==> src/rtl/regfile_wb_pkg.sv <==
// rtl/regfile_wb_pkg.sv - shared types and constants for the write-back arbiter
// Purpose: FSM state type, requester ids and architectural register count
//          used by regfile_wb_arbiter and wb_rr_arb2.
// Ports:   none (package).
package regfile_wb_pkg;

    typedef enum logic {
        IDLE = 1'b0,
        HOLD = 1'b1
    } wb_state_e;

    localparam int REQ_EXU       = 0;
    localparam int REQ_LSU       = 1;
    localparam int NUM_ARCH_REGS = 16;

    // One-hot bit for an architectural register index.
    function automatic logic [NUM_ARCH_REGS-1:0] reg_onehot(input logic [3:0] idx);
        return NUM_ARCH_REGS'(1) << idx;
    endfunction

endpackage

==> src/rtl/wb_rr_arb2.sv <==
// rtl/wb_rr_arb2.sv - 2-way round-robin grant logic
// Purpose: picks one requester from two valids; on conflict the requester
//          named by prio_i wins. Purely combinational; prio is registered
//          by the parent.
// Ports:   valid_i[1:0] requester valids (bit REQ_EXU / REQ_LSU)
//          prio_i       id of the requester preferred on conflict
//          grant_o[1:0] one-hot grant, zero when no valid
module wb_rr_arb2
    import regfile_wb_pkg::*;
(
    input  logic [1:0] valid_i,
    input  logic       prio_i,
    output logic [1:0] grant_o
);

    always_comb begin
        grant_o          = 2'b00;
        grant_o[REQ_EXU] = valid_i[REQ_EXU] && (!valid_i[REQ_LSU] || (prio_i == 1'(REQ_EXU)));
        grant_o[REQ_LSU] = valid_i[REQ_LSU] && (!valid_i[REQ_EXU] || (prio_i == 1'(REQ_LSU)));
    end

endmodule

==> src/rtl/regfile_wb_arbiter.sv <==
// rtl/regfile_wb_arbiter.sv - EXU/LSU write-back arbiter onto the register file port
// Purpose: accepts one result per grant from EXU or LSU (round-robin on
//          conflict), holds it on the rf_* valid/ready port until the register
//          file takes it, and tracks in-flight destinations in pending_mask.
// Ports:   clock, reset            clock and synchronous active-high reset
//          exu_* / lsu_*           requester valid/ready + waddr/wdata/wen/next_pc
//          rf_valid, rf_ready      register-file write handshake
//          rf_waddr/wdata/wen/next_pc  registered payload
//          pending_mask            destinations accepted but not yet written
//          perf_commit_cnt, perf_conflict_cnt  counters, live only when
//                                  WB_ARB_PERF_EN is defined, else tied to 0
module regfile_wb_arbiter
    import regfile_wb_pkg::*;
#(
    parameter int ADDR_WIDTH = 5,
    parameter int DATA_WIDTH = 32
) (
    input  logic                     clock,
    input  logic                     reset,

    input  logic                     exu_valid,
    output logic                     exu_ready,
    input  logic [ADDR_WIDTH-1:0]    exu_waddr,
    input  logic [DATA_WIDTH-1:0]    exu_wdata,
    input  logic                     exu_wen,
    input  logic [31:0]              exu_next_pc,

    input  logic                     lsu_valid,
    output logic                     lsu_ready,
    input  logic [ADDR_WIDTH-1:0]    lsu_waddr,
    input  logic [DATA_WIDTH-1:0]    lsu_wdata,
    input  logic                     lsu_wen,
    input  logic [31:0]              lsu_next_pc,

    output logic                     rf_valid,
    input  logic                     rf_ready,
    output logic [ADDR_WIDTH-1:0]    rf_waddr,
    output logic [DATA_WIDTH-1:0]    rf_wdata,
    output logic                     rf_wen,
    output logic [31:0]              rf_next_pc,

    output logic [NUM_ARCH_REGS-1:0] pending_mask,
    output logic [31:0]              perf_commit_cnt,
    output logic [31:0]              perf_conflict_cnt
);

    wb_state_e state_q, state_d;
    logic      prio_q, prio_d;
    logic      gnt_id_q;

    logic [ADDR_WIDTH-1:0]    waddr_q;
    logic [DATA_WIDTH-1:0]    wdata_q;
    logic                     wen_q;
    logic [31:0]              pc_q;
    logic [NUM_ARCH_REGS-1:0] mask_q, mask_d;

    // Clear of the served destination is delayed one cycle: the register
    // file writes in the cycle after the handshake.
    logic       clr_vld_q;
    logic [3:0] clr_idx_q;

    logic [1:0]            grant;
    logic                  accept;
    logic                  rf_hs;
    logic                  sel_exu;
    logic [ADDR_WIDTH-1:0] sel_waddr;
    logic [DATA_WIDTH-1:0] sel_wdata;
    logic                  sel_wen;
    logic [31:0]           sel_pc;
    logic [NUM_ARCH_REGS-1:0] set_vec, clr_vec;

    wb_rr_arb2 u_arb (
        .valid_i ({lsu_valid, exu_valid}),
        .prio_i  (prio_q),
        .grant_o (grant)
    );

    // Readies depend only on requester valids and registered state.
    assign accept = (state_q == IDLE) && (grant != 2'b00);
    assign rf_hs  = (state_q == HOLD) && rf_ready;

    assign sel_exu   = grant[REQ_EXU];
    assign sel_waddr = sel_exu ? exu_waddr   : lsu_waddr;
    assign sel_wdata = sel_exu ? exu_wdata   : lsu_wdata;
    assign sel_wen   = sel_exu ? exu_wen     : lsu_wen;
    assign sel_pc    = sel_exu ? exu_next_pc : lsu_next_pc;

    // State register
    always_ff @(posedge clock) begin
        if (reset) begin
            state_q <= IDLE;
            prio_q  <= 1'(REQ_EXU);
        end else begin
            state_q <= state_d;
            prio_q  <= prio_d;
        end
    end

    // Next-state logic; prio only moves on a completed rf handshake.
    always_comb begin
        state_d = state_q;
        prio_d  = prio_q;
        case (state_q)
            IDLE: begin
                if (accept) begin
                    state_d = HOLD;
                end
            end
            HOLD: begin
                if (rf_ready) begin
                    state_d = IDLE;
                    prio_d  = (gnt_id_q == 1'(REQ_EXU)) ? 1'(REQ_LSU) : 1'(REQ_EXU);
                end
            end
            default: state_d = IDLE;
        endcase
    end

    // Output logic
    always_comb begin
        exu_ready = 1'b0;
        lsu_ready = 1'b0;
        rf_valid  = 1'b0;
        case (state_q)
            IDLE: begin
                exu_ready = grant[REQ_EXU];
                lsu_ready = grant[REQ_LSU];
            end
            HOLD: rf_valid = 1'b1;
            default: ;
        endcase
    end

    // Payload capture on accept; held constant through HOLD.
    always_ff @(posedge clock) begin
        if (reset) begin
            gnt_id_q <= 1'(REQ_EXU);
            waddr_q  <= '0;
            wdata_q  <= '0;
            wen_q    <= 1'b0;
            pc_q     <= '0;
        end else if (accept) begin
            gnt_id_q <= sel_exu ? 1'(REQ_EXU) : 1'(REQ_LSU);
            waddr_q  <= sel_waddr;
            wdata_q  <= sel_wdata;
            wen_q    <= sel_wen;
            pc_q     <= sel_pc;
        end
    end

    // Pending destinations. x0 and PC-only commits never mark a bit; a set
    // in the same edge as a clear of that bit wins.
    always_comb begin
        set_vec = '0;
        clr_vec = '0;
        if (accept && sel_wen && (sel_waddr[3:0] != 4'd0)) begin
            set_vec = reg_onehot(sel_waddr[3:0]);
        end
        if (clr_vld_q) begin
            clr_vec = reg_onehot(clr_idx_q);
        end
        mask_d = (mask_q & ~clr_vec) | set_vec;
    end

    always_ff @(posedge clock) begin
        if (reset) begin
            mask_q    <= '0;
            clr_vld_q <= 1'b0;
            clr_idx_q <= 4'd0;
        end else begin
            mask_q    <= mask_d;
            clr_vld_q <= rf_hs && wen_q && (waddr_q[3:0] != 4'd0);
            clr_idx_q <= waddr_q[3:0];
        end
    end

    assign rf_waddr     = waddr_q;
    assign rf_wdata     = wdata_q;
    assign rf_wen       = wen_q;
    assign rf_next_pc   = pc_q;
    assign pending_mask = mask_q;

`ifdef WB_ARB_PERF_EN
    logic [31:0] commit_cnt_q;
    logic [31:0] conflict_cnt_q;

    always_ff @(posedge clock) begin
        if (reset) begin
            commit_cnt_q   <= '0;
            conflict_cnt_q <= '0;
        end else begin
            if (rf_hs) begin
                commit_cnt_q <= commit_cnt_q + 32'd1;
            end
            if ((state_q == IDLE) && exu_valid && lsu_valid) begin
                conflict_cnt_q <= conflict_cnt_q + 32'd1;
            end
        end
    end

    assign perf_commit_cnt   = commit_cnt_q;
    assign perf_conflict_cnt = conflict_cnt_q;
`else
    assign perf_commit_cnt   = 32'd0;
    assign perf_conflict_cnt = 32'd0;
`endif

endmodule
==> config.mk <==
export PLATFORM = ihp-sg13g2
export DESIGN_NAME = regfile_wb_arbiter
export DESIGN_NICKNAME = d
export VERILOG_FILES = /design/src/rtl/regfile_wb_pkg.sv /design/src/rtl/wb_rr_arb2.sv /design/src/rtl/regfile_wb_arbiter.sv
export SDC_FILE = /design/constraint.sdc
export NUM_CORES = 1
export LEC_CHECK = 0
export BUFFER_PORTS_ARGS = -buffer_cell sg13g2_buf_4
export CORE_MARGIN = 24
export CORE_UTILIZATION = 25
export CTS_CLUSTER_SIZE = 6
export DETAILED_ROUTE_END_ITERATION = 8
export GPL_ROUTABILITY_DRIVEN = 0
export HOLD_SLACK_MARGIN = 0.12
export PLACE_DENSITY = 0.5
export SYNTH_ARGS = -nofsm -noshare
export SYNTH_HDL_FRONTEND = slang
export SYNTH_SLANG_ARGS = --single-unit
==> constraint.sdc <==
create_clock -name clock -period 1.2 [get_ports clock]
set_input_delay 0.12 -clock clock [delete_from_list [all_inputs] [get_ports clock]]
set_output_delay 0.12 -clock clock [all_outputs]
set_load 0.005 [all_outputs]
==> metrics.yaml, run 1 <==
synth:
  yosys_register_bits: 94
  synth_cell_type_count: 25
  ys_seq_area_share_pct: 48.6
  syn_area_um2: 9480
  synth_area_per_cell_um2: 15.8
  syn_inst: 599
  synth_warnings: 1
detailed_routing:
  wl_um: 31400
  metal3_length_um: 13700
  drt_iter0_drc: 202
  dr_wl_metal4_um: 136
  drc: 0
  detail_route.vias_per_cell: 4.74
  vias: 5245
  dr.pass1.iters: 4
  wl_per_cell_um: 28.4
  wl_metal2_um: 17600
  ant_nets: 0
flow_run:
  max-cap-violations: 0
clock_network:
  htree_levels: 4
  cts_root_buf: "buf_8"
  cts_tree: "built"
  clk_latency_ns: 0.31
  cts-buffers-inserted: 17
  clk_pin_slew_ns: 0.03
  cts.path.max_buffers: 2
  clock_sinks: 94
setup_path:
  rr_startpoint: "prio_q"
  worstPathArrival_ns: 1.02
  startpoint_type: "input pin"
  worstPathRequired_ns: 1.08
  critPathLaunch: "exu_valid"
  reg2reg_depth: 7
  r2r-end: "pending_mask[1]"
  end_kind: "output port"
  worstSetupEndpoint: "exu_ready"
  crit_type: "in2out"
  rrSetupSlack_ns: 0.10
  crit_fanout: 6
timing:
  fin_skew_ns: 0.00881
  worst_pin_slew_ns: 0.338
  relSlewSlack_pct: 86.5
  hold_viol: 0
  fmax_mhz: 880
  fin_crit_ns: 1.14
  final_max_slew_viol_count: 0
  setup_viol: 0
  drv_fanout: 1
  fin_crit_sh_pct: 94.7
status:
  failed_checks: "max-fanout violations"
  status: "complete, but fails checks"
worst_hold_path:
  hold_depth: 4
  hold_path_class: "in2reg"
power:
  fin_total_pwr_w: 0.00932
  ir_drop_mv: 8.46
  p_per_area_nw_per_um2: 557
  leakage_nw: 1400
floorplanning:
  initial_core_util_pct: 25.8
  die-area_um2: 58900
  core-area_um2: 36700
  fp.dieW_um: 243
  ios: 298
  nWellTaps: 0
  die_h_um: 243
  rows: 50
placed_design:
  placed_cells: 960
  portBuffers: 233
  post-dp-hpwl_um: 25000
final_layout:
  n_antenna_cell: 0
  area_growth_pct: 76.4
  final_layout_size_suffix_gt1_share_pct: 25.4
  fin_cells: 1106
  final_util_pct: 45.5
  fin_nets: 1251
global_routing:
  grt_pass1_vias: 5830
  grt_max_degree: 17
  track_usage_pct: 7.05
  grt-ovfl-total: 0
  grt_pass1_wl_um: 45300
  antenna_found_initial: 0
==> cells in the mapped netlist <==
cell type / instances / area share [%]
nor2_1: 145 / 11
dfrbpq_1: 94 / 49
buf_1: 86 / 6.6
nor3_1: 82 / 7.8
mux2_1: 70 / 13
o21ai_1: 41 / 3.9
nor2b_1: 20 / 1.9
inv_1: 12 / 0.69
buf_2: 9 / 0.86
nand2_1: 7 / 0.54
buf_8: 5 / 1.2
nand2b_1: 5 / 0.48
a21oi_1: 4 / 0.38
nor4_1: 4 / 0.46
and3_1: 2 / 0.27
buf_4: 2 / 0.31
nand3_1: 2 / 0.19
or2_1: 2 / 0.19
and2_1: 1 / 0.096
buf_16: 1 / 0.48
nand2_2: 1 / 0.11
nand3b_1: 1 / 0.13
nand4_1: 1 / 0.11
tiehi: 1 / 0.077
tielo: 1 / 0.077
==> metal layers <==
metal	vias up	part of all wire (%)	GRT usage, %
Metal2	2352	56	17.6
Metal1	2860	-	-
Metal3	33	44	11.2
Metal5	-	0	0
Metal4	0	0.43	0
==> cell type report <==
class | instances | area, um2
Clock buffer | 17 | 749
Clock inverter | 2 | 10.9
Timing Repair Buffer | 435 | 6240
Inverter | 12 | 65.3
Sequential cell | 94 | 4600
Fill cell | 2177 | 20000
Multi-Input combinational cell | 388 | 3910
Tie cell | 158 | 1150
==> sequential cells by signal, summed over array words and instances, names as in the netlist <==
name and flops:
rf_next_pc 32, rf_wdata 32, pending_mask 16, rf_waddr 5, clr_idx_q 4, clr_vld_q 1, gnt_id_q 1, prio_q 1
rf_wen 1, state_q 1
==> cells in the final DEF (no fill, tap or decap), drive strengths merged <==
cell type / count
nor3: 82
inv: 14
nor4: 4
or2: 2
a21oi: 4
buf: 326
o21ai: 41
tiehi: 94
mux2: 70
nand3: 2
and3: 2
nand2: 8
nand4: 1
nor2b: 20
nand3b: 1
and2: 1
dlygate4sd3: 126
nor2: 145
dfrbpq: 94
nand2b: 5
tielo: 64
==> through the flow <==
step	hold WS, ns	setup slack [ns]	instance area, um2	setup TNS, ns
finish	0.133	0.0635	16700	0
global route	0.126	-0.00635	16700	-0.00635
CTS	0.120	0.0319	16600	0
detailed placement	0.273	-0.0148	13900	-0.0148
global placement	0.276	0.0681	13900	0
floorplan	0.242	0.272	10600	0
==> repair_timing <==
action                                  4_1_cts  5_1_grt
endpoints found under the setup margin        2        7
hold buffers                                122        4
cloned                                        0        0
endpoints found under the hold margin        65        2
setup buffers                                 0        1
resized for setup                             2        6
pin swaps                                     0        1
==> power breakdown <==
| part | internal (W) | total (W) | switching (W) |
|---|---|---|---|
| Combinational | 0.00104 | 0.00169 | 0.000653 |
| Sequential | 0.00455 | 0.00464 | 0.0000975 |
| Clock | 0.00200 | 0.00299 | 0.000983 |
| Total | 0.00759 | 0.00932 | 0.00173 |
==> worst min path at each step <==
| stage | from | endpoint |
|---|---|---|
| floorplan | lsu_valid | gnt_id_q |
| global placement | pending_mask[0] | pending_mask[0] |
| detailed placement | pending_mask[0] | pending_mask[0] |
| CTS | exu_wdata[10] | rf_wdata[10] |
| global route | reset | rf_wdata[1] |
| finish | exu_wdata[10] | rf_wdata[10] |
==> critical path, cell delays in order <==
cell and delay [ns]:
buf_4 0.08, dlygate4sd3_1 0.38, nand2_2 0.09, buf_8 0.10
buf_2 0.09, nor2_2 0.06, buf_4 0.10
==> kinds of logic (layout without fill, tap and decap cells) <==
logic type	Yosys count	count (layout)	synth area share (%)
multiplexers	70	70	13.4
AO/OA/AOI/OAI	45	45	4.30
flip-flops	94	94	48.6
buffers and inverters	115	466	10.2
AND/OR/NAND/NOR	273	273	23.4
other	2	158	0.153
Note: power is estimated with default switching activity, not from simulation.
==> run 2, diff against run 1 <==
--- a/config.mk
+++ b/config.mk
@@ -12,7 +12,7 @@
 export DETAILED_ROUTE_END_ITERATION = 8
 export GPL_ROUTABILITY_DRIVEN = 0
 export HOLD_SLACK_MARGIN = 0.12
-export PLACE_DENSITY = 0.5
+export PLACE_DENSITY_LB_ADDON = 0.1
 export SYNTH_ARGS = -nofsm -noshare
 export SYNTH_HDL_FRONTEND = slang
 export SYNTH_SLANG_ARGS = --single-unit
==> run 2 against run 1 <==
Effect of this change: the run still ends with max-fanout violations unresolved; fmax increased by 3.8%; register-to-register slack about the same; wire length decreased by 1.3%; clock power about the same; global-route usage about the same; hold slack got worse by 0.0058 ns; final area decreased by 2.2%; sequential cell count unchanged; largest power group unchanged; highest routed layer unchanged.
==> metrics.yaml, run 2 (same netlist as run 1, synthesis figures left out) <==
detailed_routing:
  detail_route.vias_per_cell: 4.77
  ant_nets: 0
  dr_wl_metal4_um: 202
  dr.pass1.iters: 4
  wl_um: 31000
  metal3_length_um: 15300
  wl_per_cell_um: 28.6
  drc: 0
  vias: 5166
  wl_metal2_um: 15500
  drt_iter0_drc: 220
timing:
  setup_viol: 0
  drv_fanout: 1
  fmax_mhz: 913
  final_max_slew_viol_count: 0
  tns_ns: 0
  worst_pin_slew_ns: 0.368
  setup_ws_ns: 0.105
  fin_crit_ns: 1.10
  hold_ws_ns: 0.127
  relSlewSlack_pct: 85.3
  hold_viol: 0
  fin_crit_sh_pct: 91.3
  rsz0062_at_grt: "no"
  fin_skew_ns: 0.00412
setup_path:
  critPathTopFamily: "simple AND/OR/NAND/NOR gates"
  rr_startpoint: "prio_q"
  path_buf_inv: 3
  reg2reg_depth: 8
  slowest_delay_ns: 0.19
  cpMostUsedCell: "buf_8"
  worstPathArrival_ns: 1.27
  slowest_stage: "dfrbpq_1"
  crit_type: "reg2reg"
  crit_fanout: 8
  startpoint_type: "flop"
  end_kind: "flop"
  cp_cell_sequence: "nand2_2 -> and2_2 -> buf_8 -> buf_8 -> buf_1 -> mux2_1 -> nor2_1 -> nor3_1"
  rrSetupSlack_ns: 0.10
  worstPathRequired_ns: 1.38
  r2r-end: "rf_wdata[25]"
global_routing:
  grt_pass1_wl_um: 44600
  grt-ovfl-total: 0
  track_usage_pct: 7.01
  grt_max_degree: 17
  antenna_found_initial: 0
  grt_pass1_vias: 5873
clock_network:
  cts.path.max_buffers: 2
  cts_root_buf: "buf_8"
  cts-buffers-inserted: 17
  htree_levels: 4
  clock_sinks: 94
  cts_tree: "built"
  clk_pin_slew_ns: 0.03
  clk_latency_ns: 0.30
final_layout:
  final_cell_mix: "buf_4 (240), nor2_1 (144), dlygate4sd3_1 (117)"
  n_antenna_cell: 0
  fin_nets: 1229
  area_growth_pct: 72.4
  final_util_pct: 44.5
  final_layout_size_suffix_gt1_share_pct: 25.3
  final_common_cell: "buf_4"
  fill_cells: 2184
floorplanning:
  ios: 298
  die_h_um: 243
  initial_core_util_pct: 25.8
  rows: 50
  die-area_um2: 58900
  fp.dieW_um: 243
  core-area_um2: 36700
  nWellTaps: 0
worst_hold_path:
  worstHoldStart: "exu_next_pc[23]"
  hold_path_class: "in2reg"
  hold_depth: 4
  whs_endpoint: "rf_next_pc[23]"
status:
  status: "complete, but fails checks"
  failed_checks: "max-fanout violations"
power:
  leakage_nw: 1420
  p_per_area_nw_per_um2: 565
  ir_drop_mv: 6.35
flow_run:
  max-cap-violations: 0
placed_design:
  dp_slack_ns: -0.0123
  post-dp-hpwl_um: 24800
  portBuffers: 233
==> run 2: cell types whose count changed in the layout (fill, tap and decap cells not counted), moves of 3 or more <==
cell and delta:
dlygate4sd3_1 -9, buf_4 +3, buf_1 -7, buf_8 -9
==> run 2: worst max-delay path by stage <==
stage | start | end | slack [ns] | depth (start not counted)
final | prio_q | rf_wdata[25] | 0.10 | 8
after floorplan | prio_q | pending_mask[4] | 0.27 | 7
after global routing | prio_q | rf_wdata[26] | 0.02 | 8
after CTS | prio_q | rf_next_pc[24] | 0.008 | 7
after global placement | lsu_valid | rf_wdata[6] | -0.01 | 8
after detailed placement | lsu_valid | rf_wdata[7] | -0.01 | 8
==> run 2: worst min-delay path, cell delays in order <==
cell	delay, ns
buf_4	0.06
mux2_1	0.12
nor2_1	0.06
nor3_1	0.04
==> run 2: per-stage QoR <==
stage          std cells  cell area [um2]  total power (W)
3_5_place_dp         946            13600          0.00604
6_report            1084            16400          0.00924
5_1_grt             1084            16400          0.00963
3_3_place_gp         946            13600          0.00604
4_1_cts             1082            16300          0.00933
2_1_floorplan        755            10600          0.00530
==> run 2: timing repair <==
action                                  in CTS  in global routing
hold endpoints to repair                    62                  0
hold buffers                               117                  0
resized for setup                            2                  7
setup buffers                                0                  2
endpoints found under the setup margin       3                 37
pin swaps                                    0                  1
==> run 2: cell type report <==
class / instances / area [um2] / area share [%]
sequential: 94 / 4600 / 28.2
timing repair buffer: 413 / 5870 / 35.9
inverter: 12 / 65.3 / 0.399
tie: 158 / 1150 / 7.01
multi-input combinational: 388 / 3910 / 23.9
clock buffer: 17 / 749 / 4.58
clock inverter: 2 / 10.9 / 0.0666
==> run 2: routing by layer <==
| layer | share of wire (%) | GRT usage (%) |
|---|---|---|
| Metal3 | 49 | 12.4 |
| Metal2 | 50 | 15.9 |
| Metal4 | 0.65 | 0 |
| Metal5 | 0 | 0 |
==> run 2: power breakdown <==
part           switching (W)  internal (W)  total [W]
Combinational       0.000647      0.000978    0.00162
Clock               0.000974       0.00200    0.00298
Sequential         0.0000951       0.00455    0.00464
Total                0.00172       0.00753    0.00924
==> run 3, diff against run 2 <==
--- a/config.mk
+++ b/config.mk
@@ -6,7 +6,7 @@
 export NUM_CORES = 1
 export LEC_CHECK = 0
 export BUFFER_PORTS_ARGS = -buffer_cell sg13g2_buf_4
-export CORE_MARGIN = 24
+export CORE_MARGIN = 25
 export CORE_UTILIZATION = 25
 export CTS_CLUSTER_SIZE = 6
 export DETAILED_ROUTE_END_ITERATION = 8
==> run 3 against run 2 <==
Effect of this change: the flow still finishes with violations (max-fanout violations); via count decreased by 0.74%; first-iteration DRC count down 38%; hold slack lost 0.0030 ns; sequential cell count is the same; fmax down 0.93%; die area grew 1.7%; clock skew is 0.0010 ns lower; register-to-register slack better by 0.02 ns; non-clock buffer count shrank 9; critical path depth down 2; final area decreased by 0.27%; sequential power about the same; largest power group unchanged.
==> metrics.yaml, run 3 (same netlist as run 1, synthesis figures left out) <==
clock_network:
  cts.path.max_buffers: 2
  clk_latency_ns: 0.30
  cts_root_buf: "buf_8"
  htree_levels: 4
  clock_sinks: 94
  cts_tree: "built"
  clk_pin_slew_ns: 0.03
  cts-buffers-inserted: 17
detailed_routing:
  wl_per_cell_um: 28.9
  detail_route.vias_per_cell: 4.77
  dr.pass1.iters: 4
  ant_nets: 0
  wl_um: 31000
  vias: 5128
  drc: 0
  drt_iter0_drc: 137
power:
  ir_drop_mv: 10.4
  leakage_nw: 1460
  p_per_area_nw_per_um2: 565
final_layout:
  fin_cells: 1075
  area_growth_pct: 72.0
  fin_nets: 1220
  final_common_cell: "buf_4"
  fill_cells: 2249
  n_antenna_cell: 0
  final_layout_size_suffix_gt1_share_pct: 25.8
  final_cell_mix: "buf_4 (237), nor2_1 (144), dlygate4sd3_1 (111)"
setup_path:
  end_kind: "output port"
  crit_fanout: 7
  startpoint_type: "flop"
  worstPathArrival_ns: 0.99
  worstPathRequired_ns: 1.08
  crit_type: "reg2out"
  rrSetupSlack_ns: 0.12
placed_design:
  post-dp-hpwl_um: 25400
  dp_slack_ns: 0.0654
  portBuffers: 233
  placed_cells: 943
floorplanning:
  initial_core_util_pct: 25.4
  nWellTaps: 0
  fp.dieW_um: 245
  die_h_um: 245
  ios: 298
  core-area_um2: 37400
  die-area_um2: 59900
  rows: 51
timing:
  setup_viol: 0
  rsz0062_at_grt: "no"
  tns_ns: 0
  drv_fanout: 1
  fin_skew_ns: 0.00310
  relSlewSlack_pct: 85.2
  final_max_slew_viol_count: 0
  hold_viol: 0
  fin_crit_ns: 1.11
  worst_pin_slew_ns: 0.370
  fmax_mhz: 905
  setup_ws_ns: 0.0944
  fin_crit_sh_pct: 92.1
global_routing:
  grt_pass1_vias: 5800
  grt-ovfl-total: 0
  grt_max_degree: 17
  grt_pass1_wl_um: 44000
  antenna_found_initial: 0
  track_usage_pct: 6.76
status:
  status: "complete, but fails checks"
  failed_checks: "max-fanout violations"
worst_hold_path:
  hold_path_class: "in2reg"
flow_run:
  max-cap-violations: 0
[run 3: cell count changes in the layout (fill, tap and decap cells not counted), sizes merged]
cell / before / now
buf: 313 / 310
dlygate4sd3: 117 / 111
[run 3: final cells by class]
class	instances	area, um2	area share [%]
clock buffer	17	749	4.59
clock inverter	2	10.9	0.0667
inverter	12	65.3	0.400
multi-input combinational	388	3900	23.9
sequential	94	4600	28.2
tie	158	1150	7.03
timing repair buffer	404	5830	35.7
[run 3: what timing repair did]
item | in CTS | in global routing
setup buffers | 0 | 2
hold buffers | 110 | 1
endpoints found under the setup margin | 1 | 12
gates resized for setup | 1 | 2
hold endpoints to repair | 57 | 1
pin swaps | 0 | 1
cloned | 0 | 0
[run 3: routing by layer]
metal   vias to the layer above  global-route usage [%]  routed length, um
Metal1                     2793                       -                  -
Metal5                        -                       0                  3
Metal3                       37                    11.6              14800
Metal2                     2296                    15.8              16100
Metal4                        2                       0                162
[run 3: stage by stage]
step	utilization, %	cell area [um2]	total power, W	hold WS (ns)
floorplan	-	10600	0.00530	0.242
global placement	36.7	13700	0.00608	0.278
detailed placement	36.7	13700	0.00608	0.277
CTS	43.5	16300	0.00932	0.120
global route	43.6	16300	0.00962	0.125
finish	43.6	16300	0.00922	0.124
[run 3: power by group]
group | internal, W | switching (W)
registers | 0.00455 | 0.0000941
logic | 0.000987 | 0.000645
clock network | 0.00200 | 0.000949
total | 0.00753 | 0.00169
[run 3: final timing paths]
path                         from               end  cells past startpoint
setup / recovery           prio_q         exu_ready                      6
setup reg to reg           prio_q  pending_mask[15]                      7
hold / removal      exu_wdata[13]      rf_wdata[13]                      4
hold reg to reg   pending_mask[0]   pending_mask[0]                      2
[run 3: worst max-delay path, cell delays in order (launching register included)]
cell and delay, ns:
dfrbpq_1 0.19, nand2_2 0.04, nand2_1 0.07, buf_2 0.12
buf_4 0.10, nor2_2 0.07, buf_4 0.10
